[config.mk]
export PLATFORM = ihp-sg13g2
export DESIGN_NAME = game_control
export DESIGN_NICKNAME = d
export VERILOG_FILES = /design/src/rtl/game_control.sv
export SDC_FILE = /design/constraint.sdc
export NUM_CORES = 1
export LEC_CHECK = 0
export BUFFER_PORTS_ARGS = -buffer_cell sg13g2_buf_2
export CORE_UTILIZATION = 40
export DETAILED_ROUTE_END_ITERATION = 16
export PLACE_DENSITY = 0.63
export SYNTH_ARGS = -nofsm -noshare
export SYNTH_HDL_FRONTEND = slang
export SYNTH_SLANG_ARGS = --single-unit
[constraint.sdc]
create_clock -name clk -period 4.1 [get_ports clk]
set_clock_uncertainty 0.05 [all_clocks]
set_input_delay 0.82 -clock clk [delete_from_list [all_inputs] [get_ports clk]]
set_output_delay 0.82 -clock clk [all_outputs]
set_load 0.1 [all_outputs]
[src/rtl/game_control.sv]
// Game sequencer: idle -> brick load -> aim -> run, with pause, level-clear and
// game-over handling. Tracks lives, level and the ball step period for the ball block.
module game_control #(
  parameter int unsigned PERIOD_BASE  = 500000,
  parameter int unsigned PERIOD_STEP  = 50000,
  parameter int unsigned PERIOD_MIN   = 150000,
  parameter int unsigned LIVES_INIT   = 3,
  parameter int unsigned MAX_LEVEL    = 5,
  parameter int unsigned LOAD_CYCLES  = 4,
  parameter int unsigned PAUSE_CYCLES = 25000000
) (
  input  logic        clk,
  input  logic        rst,
  input  logic        btn_start,
  input  logic        btn_left,
  input  logic        btn_right,
  input  logic        dead,
  input  logic        win,
  output logic [2:0]  state,
  output logic [2:0]  level,
  output logic [2:0]  angle,
  output logic [19:0] period,
  output logic [1:0]  lives,
  output logic        game_won
);

  typedef enum logic [2:0] {
    S_IDLE  = 3'd0,
    S_LOAD  = 3'd1,
    S_AIM   = 3'd2,
    S_RUN   = 3'd3,
    S_PAUSE = 3'd4,
    S_CLEAR = 3'd5,
    S_OVER  = 3'd6
  } state_e;

  state_e      state_q, state_d;
  logic [2:0]  level_q, level_d;
  logic [2:0]  angle_q, angle_d;
  logic [19:0] period_q, period_d;
  logic [1:0]  lives_q, lives_d;
  logic        won_q, won_d;
  logic [24:0] cnt_q, cnt_d;

  // Bit order everywhere: {start, left, right}
  logic [2:0] sync1_q, sync2_q, prev_q;
  logic [2:0] press;
  logic       press_start, press_left, press_right;

  // Non-negative period arithmetic: the floor is chosen before subtracting.
  function automatic logic [19:0] calc_period(input logic [2:0] lvl);
    logic [31:0] dec;
    dec = 32'(lvl) * PERIOD_STEP;
    if (dec + PERIOD_MIN <= PERIOD_BASE) return 20'(PERIOD_BASE - dec);
    else return 20'(PERIOD_MIN);
  endfunction

  assign press       = sync2_q & ~prev_q;
  assign press_start = press[2];
  assign press_left  = press[1];
  assign press_right = press[0];

  always_ff @(posedge clk or negedge rst) begin
    if (!rst) begin
      sync1_q <= '0;
      sync2_q <= '0;
      prev_q  <= '0;
    end else begin
      sync1_q <= {btn_start, btn_left, btn_right};
      sync2_q <= sync1_q;
      prev_q  <= sync2_q;
    end
  end

  always_ff @(posedge clk or negedge rst) begin
    if (!rst) begin
      state_q  <= S_IDLE;
      level_q  <= '0;
      angle_q  <= 3'd3;
      period_q <= 20'(PERIOD_BASE);
      lives_q  <= 2'(LIVES_INIT);
      won_q    <= 1'b0;
      cnt_q    <= '0;
    end else begin
      state_q  <= state_d;
      level_q  <= level_d;
      angle_q  <= angle_d;
      period_q <= period_d;
      lives_q  <= lives_d;
      won_q    <= won_d;
      cnt_q    <= cnt_d;
    end
  end

  always_comb begin
    state_d  = state_q;
    level_d  = level_q;
    angle_d  = angle_q;
    period_d = period_q;
    lives_d  = lives_q;
    won_d    = won_q;
    cnt_d    = cnt_q;
    case (state_q)
      S_IDLE: begin
        if (press_start) begin
          level_d = '0;
          lives_d = 2'(LIVES_INIT);
          won_d   = 1'b0;
          state_d = S_LOAD;
        end
      end
      S_LOAD: begin
        if (cnt_q == 25'(LOAD_CYCLES - 1)) begin
          period_d = calc_period(level_q);
          angle_d  = 3'd3;
          state_d  = S_AIM;
        end else begin
          cnt_d = cnt_q + 25'd1;
        end
      end
      S_AIM: begin
        if (press_start) begin
          state_d = S_RUN;
        end else if (press_left && !press_right && angle_q != 3'd0) begin
          angle_d = angle_q - 3'd1;
        end else if (press_right && !press_left && angle_q != 3'd5) begin
          angle_d = angle_q + 3'd1;
        end
      end
      S_RUN: begin
        // win outranks dead when both arrive together
        if (win) begin
          if (level_q == 3'(MAX_LEVEL)) begin
            won_d   = 1'b1;
            state_d = S_OVER;
          end else begin
            state_d = S_CLEAR;
          end
        end else if (dead) begin
          if (lives_q > 2'd1) begin
            lives_d = lives_q - 2'd1;
            state_d = S_AIM;
          end else begin
            lives_d = '0;
            state_d = S_OVER;
          end
        end else if (press_start) begin
          state_d = S_PAUSE;
        end
      end
      S_PAUSE: begin
        if (press_start) state_d = S_RUN;
      end
      S_CLEAR: begin
        if (cnt_q == 25'(PAUSE_CYCLES - 1)) begin
          level_d = level_q + 3'd1;
          state_d = S_LOAD;
        end else begin
          cnt_d = cnt_q + 25'd1;
        end
      end
      S_OVER: begin
        if (press_start) state_d = S_IDLE;
      end
      default: state_d = S_IDLE;
    endcase
    if (state_d != state_q) cnt_d = '0;
  end

  assign state    = state_q;
  assign level    = level_q;
  assign angle    = angle_q;
  assign period   = period_q;
  assign lives    = lives_q;
  assign game_won = won_q;

endmodule

==> metrics, run 1 <==
Total GRT Usage 5.536%; Initial Util 40.99%; fin. max-slew vios 0; highest cell delay on the worst timing path 250 ps; Final Cycle Share 45.23%; Max FO, Critical Path 7; FILL cells 823; DP HPWL 7.012 mm; layout cell share with drive strength beyond 1 17.99%; Vias 2376; n_taps 0; diode count 0; Slowest-stage cell, CP buf_2; Comb power frac 18.7%; total gr overflow 0; Sequential cell area 2939 um2; power density over the cells 258.9 nW/um2; Bufs and invs on worst path 2; Post-CTS Setup Bufs 0; reg2reg setup slack 2330 ps; Gate Count Post-Synth 328; vias in the first global route 2437; pins over their fanout limit 1; I/O pin count 39; first-pass GRT wire length 14.96 mm; CTS resizes 0; total wire length 9.136 mm; Distinct cells, synth 38; failing checks max-fanout violations; DRT Pass-1 Iters 4; min cycle time layout 1854 ps; worst-path cell chain buf_1 > buf_2; Worst VDD drop 3.488 mV; Routed WL per cell 23.49 um; WP data required 3230 ps; WS Path Type reg -> out; DIE WIDTH 154.6 um; hold_ws 140.6 ps; number of synthesis warnings 1; cts hold-fix bufs 0; leakage 504.7 nW; Die ar. 23890 um2; clk sinks 60; Seq/Total Area, Yosys 51.41%; FMAX 0.5392 GHz; Final Power 0.001654 W; initial antenna violation count 0; Post-Syn Area 5717 um2; crit end category output port; setup TNS 0 ps; Final Hold Viols 0; Port Buffer Count 33; largest net degree at the start of global routing 17; net switching power 0.0004149 W; status finished with violations; CP Data Arrival Time 980 ps; max-cap viol count 0; row count 31; Clk pwr share 27.8%; HP Class reg -> reg; TritonCTS clock tree done; WHS Path Cells 0; Critical Path Stages 2; Placer Congestion 0.4644; register bit total from synthesis 60; Core Area 13950 um2; 1st-iter DRT viols 120; Setup Viol. Count Final 0; Final #Nets 394; Area Overhead vs Synth 11.77%; clk root buf buf_4; drt drc 0; Max-slew headroom 80.84%; Worst Reg-to-Reg Cells 6; TritonCTS Buffers 17; worst-margin pin slew 480.5 ps; H-tree Lvls 4; area taken by multi-input logic gates 2455 um2; P_int 0.001239 W; die height 154.6 um; maximum root-to-sink buffer count 2; clk slew on worst S/H paths 30 ps; mean post-synth cell area 17.43 um2; vias per cell 6.108; Clk Latency, worst-skew pair 330 ps; Routed Antenna Nets 0; Reg power frac 53.5%; RSZ-0062 raised after global routing no; Worst setup SP type flip-flop; switch share 25.08%; family with the most delay on the worst path buffers and inverters
==> sequential cells by signal (all words and copies together) (netlist names) <==
register,count
angle,3
level,3
prev_q,3
sync1_q,3
game_won,1
state,3
lives,2
cnt_q,25
sync2_q,3
period,14
==> power groups by stage <==
stage	logic (W)	registers, W	clock network [W]
after global placement	0.000307	0.000893	0
after global routing	0.000338	0.000891	0.000499
after floorplan	0.000257	0.000919	0
final	0.000309	0.000886	0.000459
after detailed placement	0.000310	0.000893	0
after CTS	0.000311	0.000886	0.000473
==> cells in the final DEF, fill, tap and decap left out, types with 2 or more instances in the layout <==
cell type  instances
inv_1             20
o21ai_1           12
tielo              5
nand2b_1           5
nor2_1            33
a22oi_1            2
nand2_1           29
or3_1              2
nor2b_1            9
nor3_2             4
a21oi_1           13
dfrbpq_1          60
nand3b_1           2
a21o_1             4
nor3_1             8
nand4_1           16
a221oi_1           4
xor2_1            20
and2_1             4
nor4_1            14
nor2_2            10
buf_2             33
buf_8             16
xnor2_1           12
and4_1             2
or4_1              3
mux2_1             7
buf_1             22
nand3_1            9
==> worst reg2reg max path, delay by kind of cell, from the launching register on <==
kind / cells / stage delay, ps
DFF: 1 / 240
and+or+nand+nor: 5 / 1120
buffers and inverters: 1 / 230
==> layout make-up <==
type	count	share of cell area [%]
repair buffers	55	7.183
tie cells	5	0.5679
flip-flops and latches	60	46.00
inverters	16	1.363
clock buffers	17	6.133
multi-input cells	232	38.42
clock inverters	4	0.3407
==> logic make-up after synthesis <==
family,synth area share [%]
AO/OA/AOI/OAI,6.251
AND/OR/NAND/NOR,26.34
flip-flops,51.41
multiplexers,2.222
other,0.1269
buffers and inverters,5.522
XOR/XNOR,8.125
==> final timing paths <==
check                                          start                     end
worst max-delay path              state[2]$_DFF_PN0_                state[2]
min in group asynchronous                        rst   cnt_q[12]$_DFFE_PN0P_
worst max register to register  cnt_q[3]$_DFFE_PN0P_   cnt_q[16]$_DFFE_PN0P_
worst min-delay path            sync1_q[2]$_DFF_PN0_    sync2_q[2]$_DFF_PN0_
worst min register to register  sync1_q[2]$_DFF_PN0_    sync2_q[2]$_DFF_PN0_
max in group asynchronous                        rst  period[16]$_DFFE_PN1P_
==> per-layer routing <==
| metal | vias to the layer above | routed length [um] | part of all wire, % | track usage (%) |
|---|---|---|---|---|
| Metal1 | 1284 | - | - | - |
| Metal2 | 1043 | 4839 | 53 | 13.81 |
| Metal3 | 43 | 4007 | 44 | 8.745 |
| Metal4 | 6 | 263 | 2.9 | 0.1918 |
| Metal5 | - | 25 | 0.27 | 0 |
==> stage by stage <==
| step | utilization [%] | cells | area [um2] | setup WS (ps) |
|---|---|---|---|---|
| 6_report | 45.81 | 389 | 6390 | 2246 |
| 5_1_grt | 45.81 | 389 | 6390 | 2134 |
| 4_1_cts | 45.81 | 389 | 6390 | 2215 |
| 3_5_place_dp | 42.85 | 368 | 5977 | 2018 |
| 3_3_place_gp | 42.85 | 368 | 5977 | 2045 |
| 2_1_floorplan | - | 332 | 5746 | 2360 |
==> synth_stat cells <==
| library cell | count | share of area [%] |
|---|---|---|
| dfrbpq_1 | 60 | 51 |
| nor2_1 | 33 | 4.2 |
| nand2_1 | 29 | 3.7 |
| xor2_1 | 20 | 5.1 |
| inv_1 | 16 | 1.5 |
| nand4_1 | 16 | 3.0 |
| nor4_1 | 14 | 2.7 |
| a21oi_1 | 13 | 2.1 |
| buf_1 | 13 | 1.7 |
| o21ai_1 | 12 | 1.9 |
| xnor2_1 | 12 | 3.0 |
| nor2_2 | 10 | 1.9 |
| nand3_1 | 9 | 1.4 |
| nor2b_1 | 9 | 1.4 |
| nor3_1 | 8 | 1.3 |
| mux2_1 | 7 | 2.2 |
| nand2b_1 | 5 | 0.79 |
| a21o_1 | 4 | 0.89 |
| a221oi_1 | 4 | 1.0 |
| and2_1 | 4 | 0.63 |
| nor3_2 | 4 | 1.1 |
| buf_8 | 3 | 1.2 |
| or4_1 | 3 | 0.76 |
| a22oi_1 | 2 | 0.38 |
| and4_1 | 2 | 0.51 |
| buf_2 | 2 | 0.32 |
| nand3b_1 | 2 | 0.44 |
| or3_1 | 2 | 0.44 |
| and3_1 | 1 | 0.22 |
| and4_2 | 1 | 0.29 |
| buf_16 | 1 | 0.79 |
| nand2_2 | 1 | 0.19 |
| nor2b_2 | 1 | 0.22 |
| nor4_2 | 1 | 0.38 |
| or2_1 | 1 | 0.16 |
| or3_2 | 1 | 0.25 |
| or4_2 | 1 | 0.29 |
| tielo | 1 | 0.13 |
Note: power is estimated with default switching activity, not from simulation.
==> run 2, diff against run 1 <==
--- a/config.mk
+++ b/config.mk
@@ -5,6 +5,7 @@
 export SDC_FILE = /design/constraint.sdc
 export NUM_CORES = 1
 export LEC_CHECK = 0
+export ABC_AREA = 1
 export BUFFER_PORTS_ARGS = -buffer_cell sg13g2_buf_2
 export CORE_UTILIZATION = 40
 export DETAILED_ROUTE_END_ITERATION = 16
==> constraint.sdc (replaced) <==
create_clock -name clk -period 1.8 [get_ports clk]
set_clock_uncertainty 0.05 [all_clocks]
set_input_delay 0.36 -clock clk [delete_from_list [all_inputs] [get_ports clk]]
set_output_delay 0.36 -clock clk [all_outputs]
set_load 0.1 [all_outputs]
==> run 2 against run 1 <==
Compared with the run above:
- the flow still finishes with violations (max-fanout violations)
- combinational power increased to 2.8 times the previous value
- via count increased by 13%
- clock-buffer cell count unchanged
- worst setup slack got worse by 2000 ps
- cell count increased by 20%
- core utilization increased by 2.5 points
- largest power group unchanged
==> metrics, run 2 <==
status finished with violations (unchanged); failing checks max-fanout violations (unchanged); Hold Crit Endpoint sync1_q[1]$_DFF_PN0_ (was sync2_q[2]$_DFF_PN0_); clk root buf buf_4 (unchanged); clk slew on worst S/H paths 30 ps (about the same); Setup Viol. Count Final 0 (unchanged); Commonest cells post-synth 68 x inv_1, 62 x nand2_1, 60 x dfrbpq_1 (was 60 x dfrbpq_1, 33 x nor2_1, 29 x nand2_1); Vias 2676 (was 2376); min cycle time layout 1590 ps; Comb power frac 22.3% (was 18.7%); total gr overflow 0 (unchanged); R2R Path End cnt_q[12]$_DFFE_PN0P_ (was cnt_q[16]$_DFFE_PN0P_); FMAX 0.6288 GHz; Final Cycle Share 88.35%; highest cell delay on the worst timing path 250 ps (about the same); leakage 456.9 nW (was 504.7 nW); Initial Util 41.90% (was 40.99%); Final #Nets 473 (was 394); Clk pwr share 26.7% (was 27.8%); final core utilization 48.27% (was 45.81%); area taken by multi-input logic gates 2179 um2 (was 2455 um2); I/O pin count 39 (unchanged); n_taps 0 (unchanged); Max FO, Critical Path 8 (was 7); reg2reg setup slack 210 ps (was 2330 ps); R2R Path Start state[1]$_DFF_PN0_ (was cnt_q[3]$_DFFE_PN0P_); Worst Reg-to-Reg Cells 10 (was 6); Seq/Total Area, Yosys 52.60% (was 51.41%); first-pass GRT wire length 15.65 mm (was 14.96 mm); Biggest register cnt_q (unchanged); clk sinks 60 (unchanged); total wire length 9.486 mm (was 9.136 mm); worst-margin pin slew 271.6 ps (was 480.5 ps); most common cell after layout, fill and taps aside inv_1 (was dfrbpq_1); leading cell type by number of instances after synthesis inv_1 (was dfrbpq_1); Gate Count Post-Synth 396 (was 328); row count 30 (was 31); Port Buffer Count 33 (unchanged); Reg power frac 51.0% (was 53.5%); WS Path Type reg -> reg (was reg -> out); Distinct cells, synth 25 (was 38); 1st-iter DRT viols 162 (was 120); crit end category flip-flop (was output port); RSZ-0062 raised after global routing no (unchanged); layout cell share with drive strength beyond 1 13.68% (was 17.99%); maximum root-to-sink buffer count 2 (unchanged); pins over their fanout limit 1 (unchanged); Worst setup SP type flip-flop (unchanged); net switching power 0.001088 W (was 0.0004149 W); largest net degree at the start of global routing 17 (unchanged); Clk Latency, worst-skew pair 330 ps (about the same); WHS Path Cells 1 (was 0); DIE WIDTH 153.2 um (was 154.6 um); fin. max-slew vios 0 (unchanged); leading area contributor after synthesis dfrbpq_1 (unchanged); HP Class in -> reg (was reg -> reg); Core Area 13340 um2 (was 13950 um2); initial antenna violation count 0 (unchanged); Routed Antenna Nets 0 (unchanged); diode count 0 (unchanged); mean post-synth cell area 14.11 um2 (was 17.43 um2); Area Overhead vs Synth 15.19% (was 11.77%); Total GRT Usage 5.800% (was 5.536%); Bufs and invs on worst path 4 (was 2); die height 153.2 um (was 154.6 um); Hold Path Origin btn_left (was sync1_q[2]$_DFF_PN0_); Post-CTS Setup Bufs 0 (unchanged); Worst VDD drop 7.895 mV (was 3.488 mV); register bit total from synthesis 60 (unchanged); vias per cell 5.718 (was 6.108); Sequential cell area 2939 um2 (unchanged); cts hold-fix bufs 0 (unchanged); Max-slew headroom 89.17% (was 80.84%); Placer Congestion 0.4753 (was 0.4644); TritonCTS clock tree done (unchanged); vias in the first global route 2777 (was 2437); drt drc 0 (unchanged); Synth Flop Type dfrbpq_1 (unchanged); H-tree Lvls 4 (unchanged); worst-path cell chain inv_1 > nor3_1 > buf_1 > nand3b_1 > inv_1 > a21oi_1 > nand3_1 > nand2_2 > buf_2 > nor3_1 (was buf_1 > buf_2); P_int 0.002831 W (was 0.001239 W); WP data required 1940 ps (was 3230 ps); Post-Syn Area 5588 um2 (was 5717 um2); power density over the cells 608.8 nW/um2 (was 258.9 nW/um2); TritonCTS Buffers 17 (unchanged); switch share 27.77% (was 25.08%); Final Hold Viols 0 (unchanged); most frequent cells in the layout 72 x inv_1, 61 x nand2_1, 60 x dfrbpq_1 (was 60 x dfrbpq_1, 33 x nor2_1, 33 x buf_2); max FFs per register 25 (unchanged); top post-synthesis cells by area dfrbpq_1 53%, nand2_1 8.1%, nor2_1 7.3%, inv_1 6.6%, nor3_1 5.0% (was dfrbpq_1 51%, xor2_1 5.1%, nor2_1 4.2%, nand2_1 3.7%, nand4_1 3.0%); DP HPWL 7.363 mm (was 7.012 mm); setup TNS 0 ps (unchanged); FILL cells 810 (was 823); share of the synthesized area in the top cell type 52.60% (was 51.41%); CP Data Arrival Time 1730 ps (was 980 ps); family with the most delay on the worst path simple AND/OR/NAND/NOR gates (was buffers and inverters); CTS resizes 0 (unchanged); Die ar. 23470 um2 (was 23890 um2); number of synthesis warnings 1 (unchanged); Slowest-stage cell, CP dfrbpq_1 (was buf_2); max-cap viol count 0 (unchanged); DRT Pass-1 Iters 4 (unchanged); Routed WL per cell 20.27 um (was 23.49 um)
==> run 2: changes by cell type in the layout (fill, tap and decap cells not counted), moves of 4 or more <==
cell,previous run,this run
nand4_1,16,9
inv_1,20,72
nor4_1,14,4
xor2_1,20,0
nor2_2,10,3
nor2_1,33,56
nand3_1,9,19
nand2b_1,5,1
nor3_1,8,31
xnor2_1,12,1
o21ai_1,12,22
mux2_1,7,0
a21oi_1,13,22
nand2_1,29,61
==> run 2: per-stage QoR <==
step	setup slack (ps)	instances	total power, W	hold WS (ps)	instance area, um2
after floorplan	26.81	400	0.002655	133.6	5617
after global placement	126.2	447	0.002882	134.3	6020
after detailed placement	120.6	447	0.002885	135.6	6020
after CTS	141.5	468	0.003943	57.34	6434
after global routing	25.46	468	0.004087	43.26	6437
final	209.6	468	0.003919	71.99	6437
==> run 2: worst max-delay path by stage <==
stage,startpoint,endpoint,slack [ps],depth (start not counted)
floorplan,state[0]$_DFF_PN0_,cnt_q[24]$_DFFE_PN0P_,30,9
global placement,win,cnt_q[11]$_DFFE_PN0P_,130,13
detailed placement,win,cnt_q[11]$_DFFE_PN0P_,120,13
CTS,cnt_q[11]$_DFFE_PN0P_,cnt_q[12]$_DFFE_PN0P_,140,12
global route,cnt_q[0]$_DFFE_PN0P_,cnt_q[12]$_DFFE_PN0P_,30,12
finish,state[1]$_DFF_PN0_,cnt_q[12]$_DFFE_PN0P_,210,10
==> run 2: cell families after synthesis <==
logic type      after synthesis  share of synthesized area (%)
xor+xnor                      1                         0.2597
buf+inv                      81                          8.344
simple gates                206                          30.78
other cells                   1                         0.1299
compound gates               47                          7.890
flops                        60                          52.60
==> run 2: layer usage <==
metal,up-vias,track usage [%],wire (um)
Metal5,-,0,0
Metal3,21,9.369,4284
Metal1,1450,-,-
Metal2,1205,14.42,5083
Metal4,0,0,118
==> run 2: area by class of cell <==
type | instances | area share [%]
Multi-Input combinational cell | 254 | 33.85
Sequential cell | 60 | 45.66
Clock inverter | 4 | 0.3382
Timing Repair Buffer | 58 | 7.525
Tie cell | 5 | 0.5637
Inverter | 70 | 5.975
Clock buffer | 17 | 6.088
==> run 2: power by group through the flow <==
stage,Clock [W],Sequential [W],Combinational (W)
after floorplan,0,0.00210,0.000551
after global placement,0,0.00202,0.000867
after detailed placement,0,0.00202,0.000869
after CTS,0.00107,0.00200,0.000874
after global routing,0.00112,0.00201,0.000955
final,0.00105,0.00200,0.000874
==> run 2: worst register-to-register path, delay by kind of cell, from the launching register on <==
kind	cells	stage delay, ps
simple gates	5	640
buf+inv	4	470
flops	1	250
compound gates	1	50
==> run 3, diff against run 2 <==
--- a/config.mk
+++ b/config.mk
@@ -7,6 +7,8 @@
 export LEC_CHECK = 0
 export ABC_AREA = 1
 export BUFFER_PORTS_ARGS = -buffer_cell sg13g2_buf_2
+export CORE_ASPECT_RATIO = 0.8
+export CORE_MARGIN = 22
 export CORE_UTILIZATION = 40
 export DETAILED_ROUTE_END_ITERATION = 16
 export PLACE_DENSITY = 0.63
==> run 3 against run 2 <==
Compared with the run above:
- the flow still finishes with violations (max-fanout violations)
- register-to-register slack improved by 30 ps
- power fell by 0.33%
- fmax rose by 2.2%
- critical path type unchanged
==> metrics, run 3 (synthesis gave the netlist of run 2 again) <==
Metal2 WL 5.000 mm (was 5.083 mm); Post-CTS Setup Bufs 0 (unchanged); RSZ-0062 raised after global routing no (unchanged); status finished with violations (unchanged); layout cell share with drive strength beyond 1 14.26% (was 13.68%); Clk pwr share 26.5% (was 26.7%); total wire length 10.07 mm (was 9.486 mm); fin. max-slew vios 0 (unchanged); pins over their fanout limit 1 (unchanged); HP Class in -> reg (unchanged); CTS resizes 0 (unchanged); Placer Congestion 0.4864 (was 0.4753); switch share 27.68% (was 27.77%); max-cap viol count 0 (unchanged); Top Layer Used Metal4 (unchanged); Final Power 0.003906 W (was 0.003919 W); Clk Latency, worst-skew pair 330 ps (about the same); net switching power 0.001081 W (was 0.001088 W); initial antenna violation count 0 (unchanged); Metal4 wire length 136 um (was 118 um); Final Cycle Share 86.41% (was 88.35%); Setup Viol. Count Final 0 (unchanged); P_int 0.002825 W (was 0.002831 W); clk root buf buf_4 (unchanged); setup TNS 0 ps (unchanged); vias in the first global route 2803 (was 2777); Metal3 WL 4.937 mm (was 4.284 mm); Total GRT Usage 5.407% (was 5.800%); clk sinks 60 (unchanged); Vias 2680 (was 2676); cts hold-fix bufs 0 (unchanged); Biggest register cnt_q (unchanged); Final #Nets 475 (was 473); most frequent cells in the layout 72 x inv_1, 61 x nand2_1, 60 x dfrbpq_1 (unchanged); Worst VDD drop 20.84 mV (was 7.895 mV); 1st-iter DRT viols 115 (was 162); Initial Util 41.48% (was 41.90%); FMAX 0.6429 GHz (was 0.6288 GHz); WP data required 1940 ps (about the same); DRT Pass-1 Iters 6 (was 4); drt drc 0 (unchanged); WS Path Type reg -> reg (unchanged); Sequential cell area 2939 um2 (unchanged); Final Hold Viols 0 (unchanged); row count 27 (was 30); max FFs per register 25 (unchanged); Max FO, Critical Path 8 (unchanged); Routed WL per cell 21.43 um (was 20.27 um); leakage 466.4 nW (was 456.9 nW); Port Buffer Count 33 (unchanged); I/O pin count 39 (unchanged); die height 149.7 um (was 153.2 um); min cycle time layout 1555 ps (was 1590 ps); diode count 0 (unchanged); TritonCTS Buffers 17 (unchanged); H-tree Lvls 4 (unchanged); n_taps 0 (unchanged); CP Data Arrival Time 1700 ps (was 1730 ps); crit end category flip-flop (unchanged); first-pass GRT wire length 16.29 mm (was 15.65 mm); failing checks max-fanout violations (unchanged); Comb power frac 22.3% (about the same); Routed Antenna Nets 0 (unchanged); DP HPWL 8.151 mm (was 7.363 mm); worst-margin pin slew 270.3 ps (was 271.6 ps); vias per cell 5.702 (was 5.718); TritonCTS clock tree done (unchanged); clk slew on worst S/H paths 30 ps (about the same); Max-slew headroom 89.22% (was 89.17%); Area Overhead vs Synth 15.55% (was 15.19%); DIE WIDTH 176.2 um (was 153.2 um); Die ar. 26370 um2 (was 23470 um2); FILL cells 810 (unchanged); total gr overflow 0 (unchanged); most common cell after layout, fill and taps aside inv_1 (unchanged); Reg power frac 51.2% (was 51.0%); area taken by multi-input logic gates 2179 um2 (unchanged); maximum root-to-sink buffer count 2 (unchanged); Worst setup SP type flip-flop (unchanged); largest net degree at the start of global routing 17 (unchanged); power density over the cells 604.9 nW/um2 (was 608.8 nW/um2); Core Area 13470 um2 (was 13340 um2)
run 3: cell types whose count changed in the layout (fill, tap and decap cells not counted):
cell,change
buf_2,+3
buf_1,-1
run 3: cell type report:
| cell class | count | share of cell area (%) |
|---|---|---|
| Clock inverter | 4 | 0.3372 |
| Sequential cell | 60 | 45.52 |
| Tie cell | 5 | 0.5620 |
| Clock buffer | 17 | 6.069 |
| Inverter | 70 | 5.957 |
| Timing Repair Buffer | 60 | 7.811 |
| Multi-Input combinational cell | 254 | 33.75 |
run 3: power groups by stage:
| stage | clock network (W) | registers [W] | logic [W] |
|---|---|---|---|
| after floorplan | 0 | 0.00210 | 0.000551 |
| after global placement | 0 | 0.00202 | 0.000856 |
| after detailed placement | 0 | 0.00202 | 0.000865 |
| after CTS | 0.00106 | 0.00200 | 0.000867 |
| after global routing | 0.00112 | 0.00201 | 0.000947 |
| final | 0.00104 | 0.00200 | 0.000870 |
run 3: path summary, 6_finish.rpt:
path	start	to	slack [ps]	depth (start not counted)
min in group asynchronous	rst	cnt_q[7]$_DFFE_PN0P_	200	1
max in group asynchronous	rst	cnt_q[14]$_DFFE_PN0P_	950	4
min	btn_left	sync1_q[1]$_DFF_PN0_	70	1
min reg2reg	sync1_q[2]$_DFF_PN0_	sync2_q[2]$_DFF_PN0_	140	0
max	state[1]$_DFF_PN0_	cnt_q[12]$_DFFE_PN0P_	240	11
max reg2reg	state[1]$_DFF_PN0_	cnt_q[12]$_DFFE_PN0P_	240	11
run 3: metrics by stage:
stage | cell area [um2] | util, % | setup slack, ps | cells | hold slack (ps)
floorplan | 5617 | - | 26.81 | 400 | 133.6
global placement | 6031 | 44.77 | 109.5 | 448 | 134.3
detailed placement | 6038 | 44.82 | 81.79 | 449 | 136.1
CTS | 6452 | 47.89 | 133.4 | 470 | 60.42
global route | 6457 | 47.93 | 0.8264 | 470 | 29.94
finish | 6457 | 47.93 | 244.5 | 470 | 70.26
run 3: worst max-delay path: stages, from the launching register on:
cell      delay, ps
dfrbpq_1        250
inv_1           110
nor3_1          180
nand2_1          90
nor2_1           70
nor2_1           50
nand3_1          50
nand2_1          60
nor2_1          100
nand2_2         140
buf_2           160
nor3_1          100
run 3: layer usage:
metal,GRT usage (%),up-vias
Metal3,9.807,25
Metal1,-,1450
Metal5,0,-
Metal4,0.03529,0
Metal2,12.03,1205
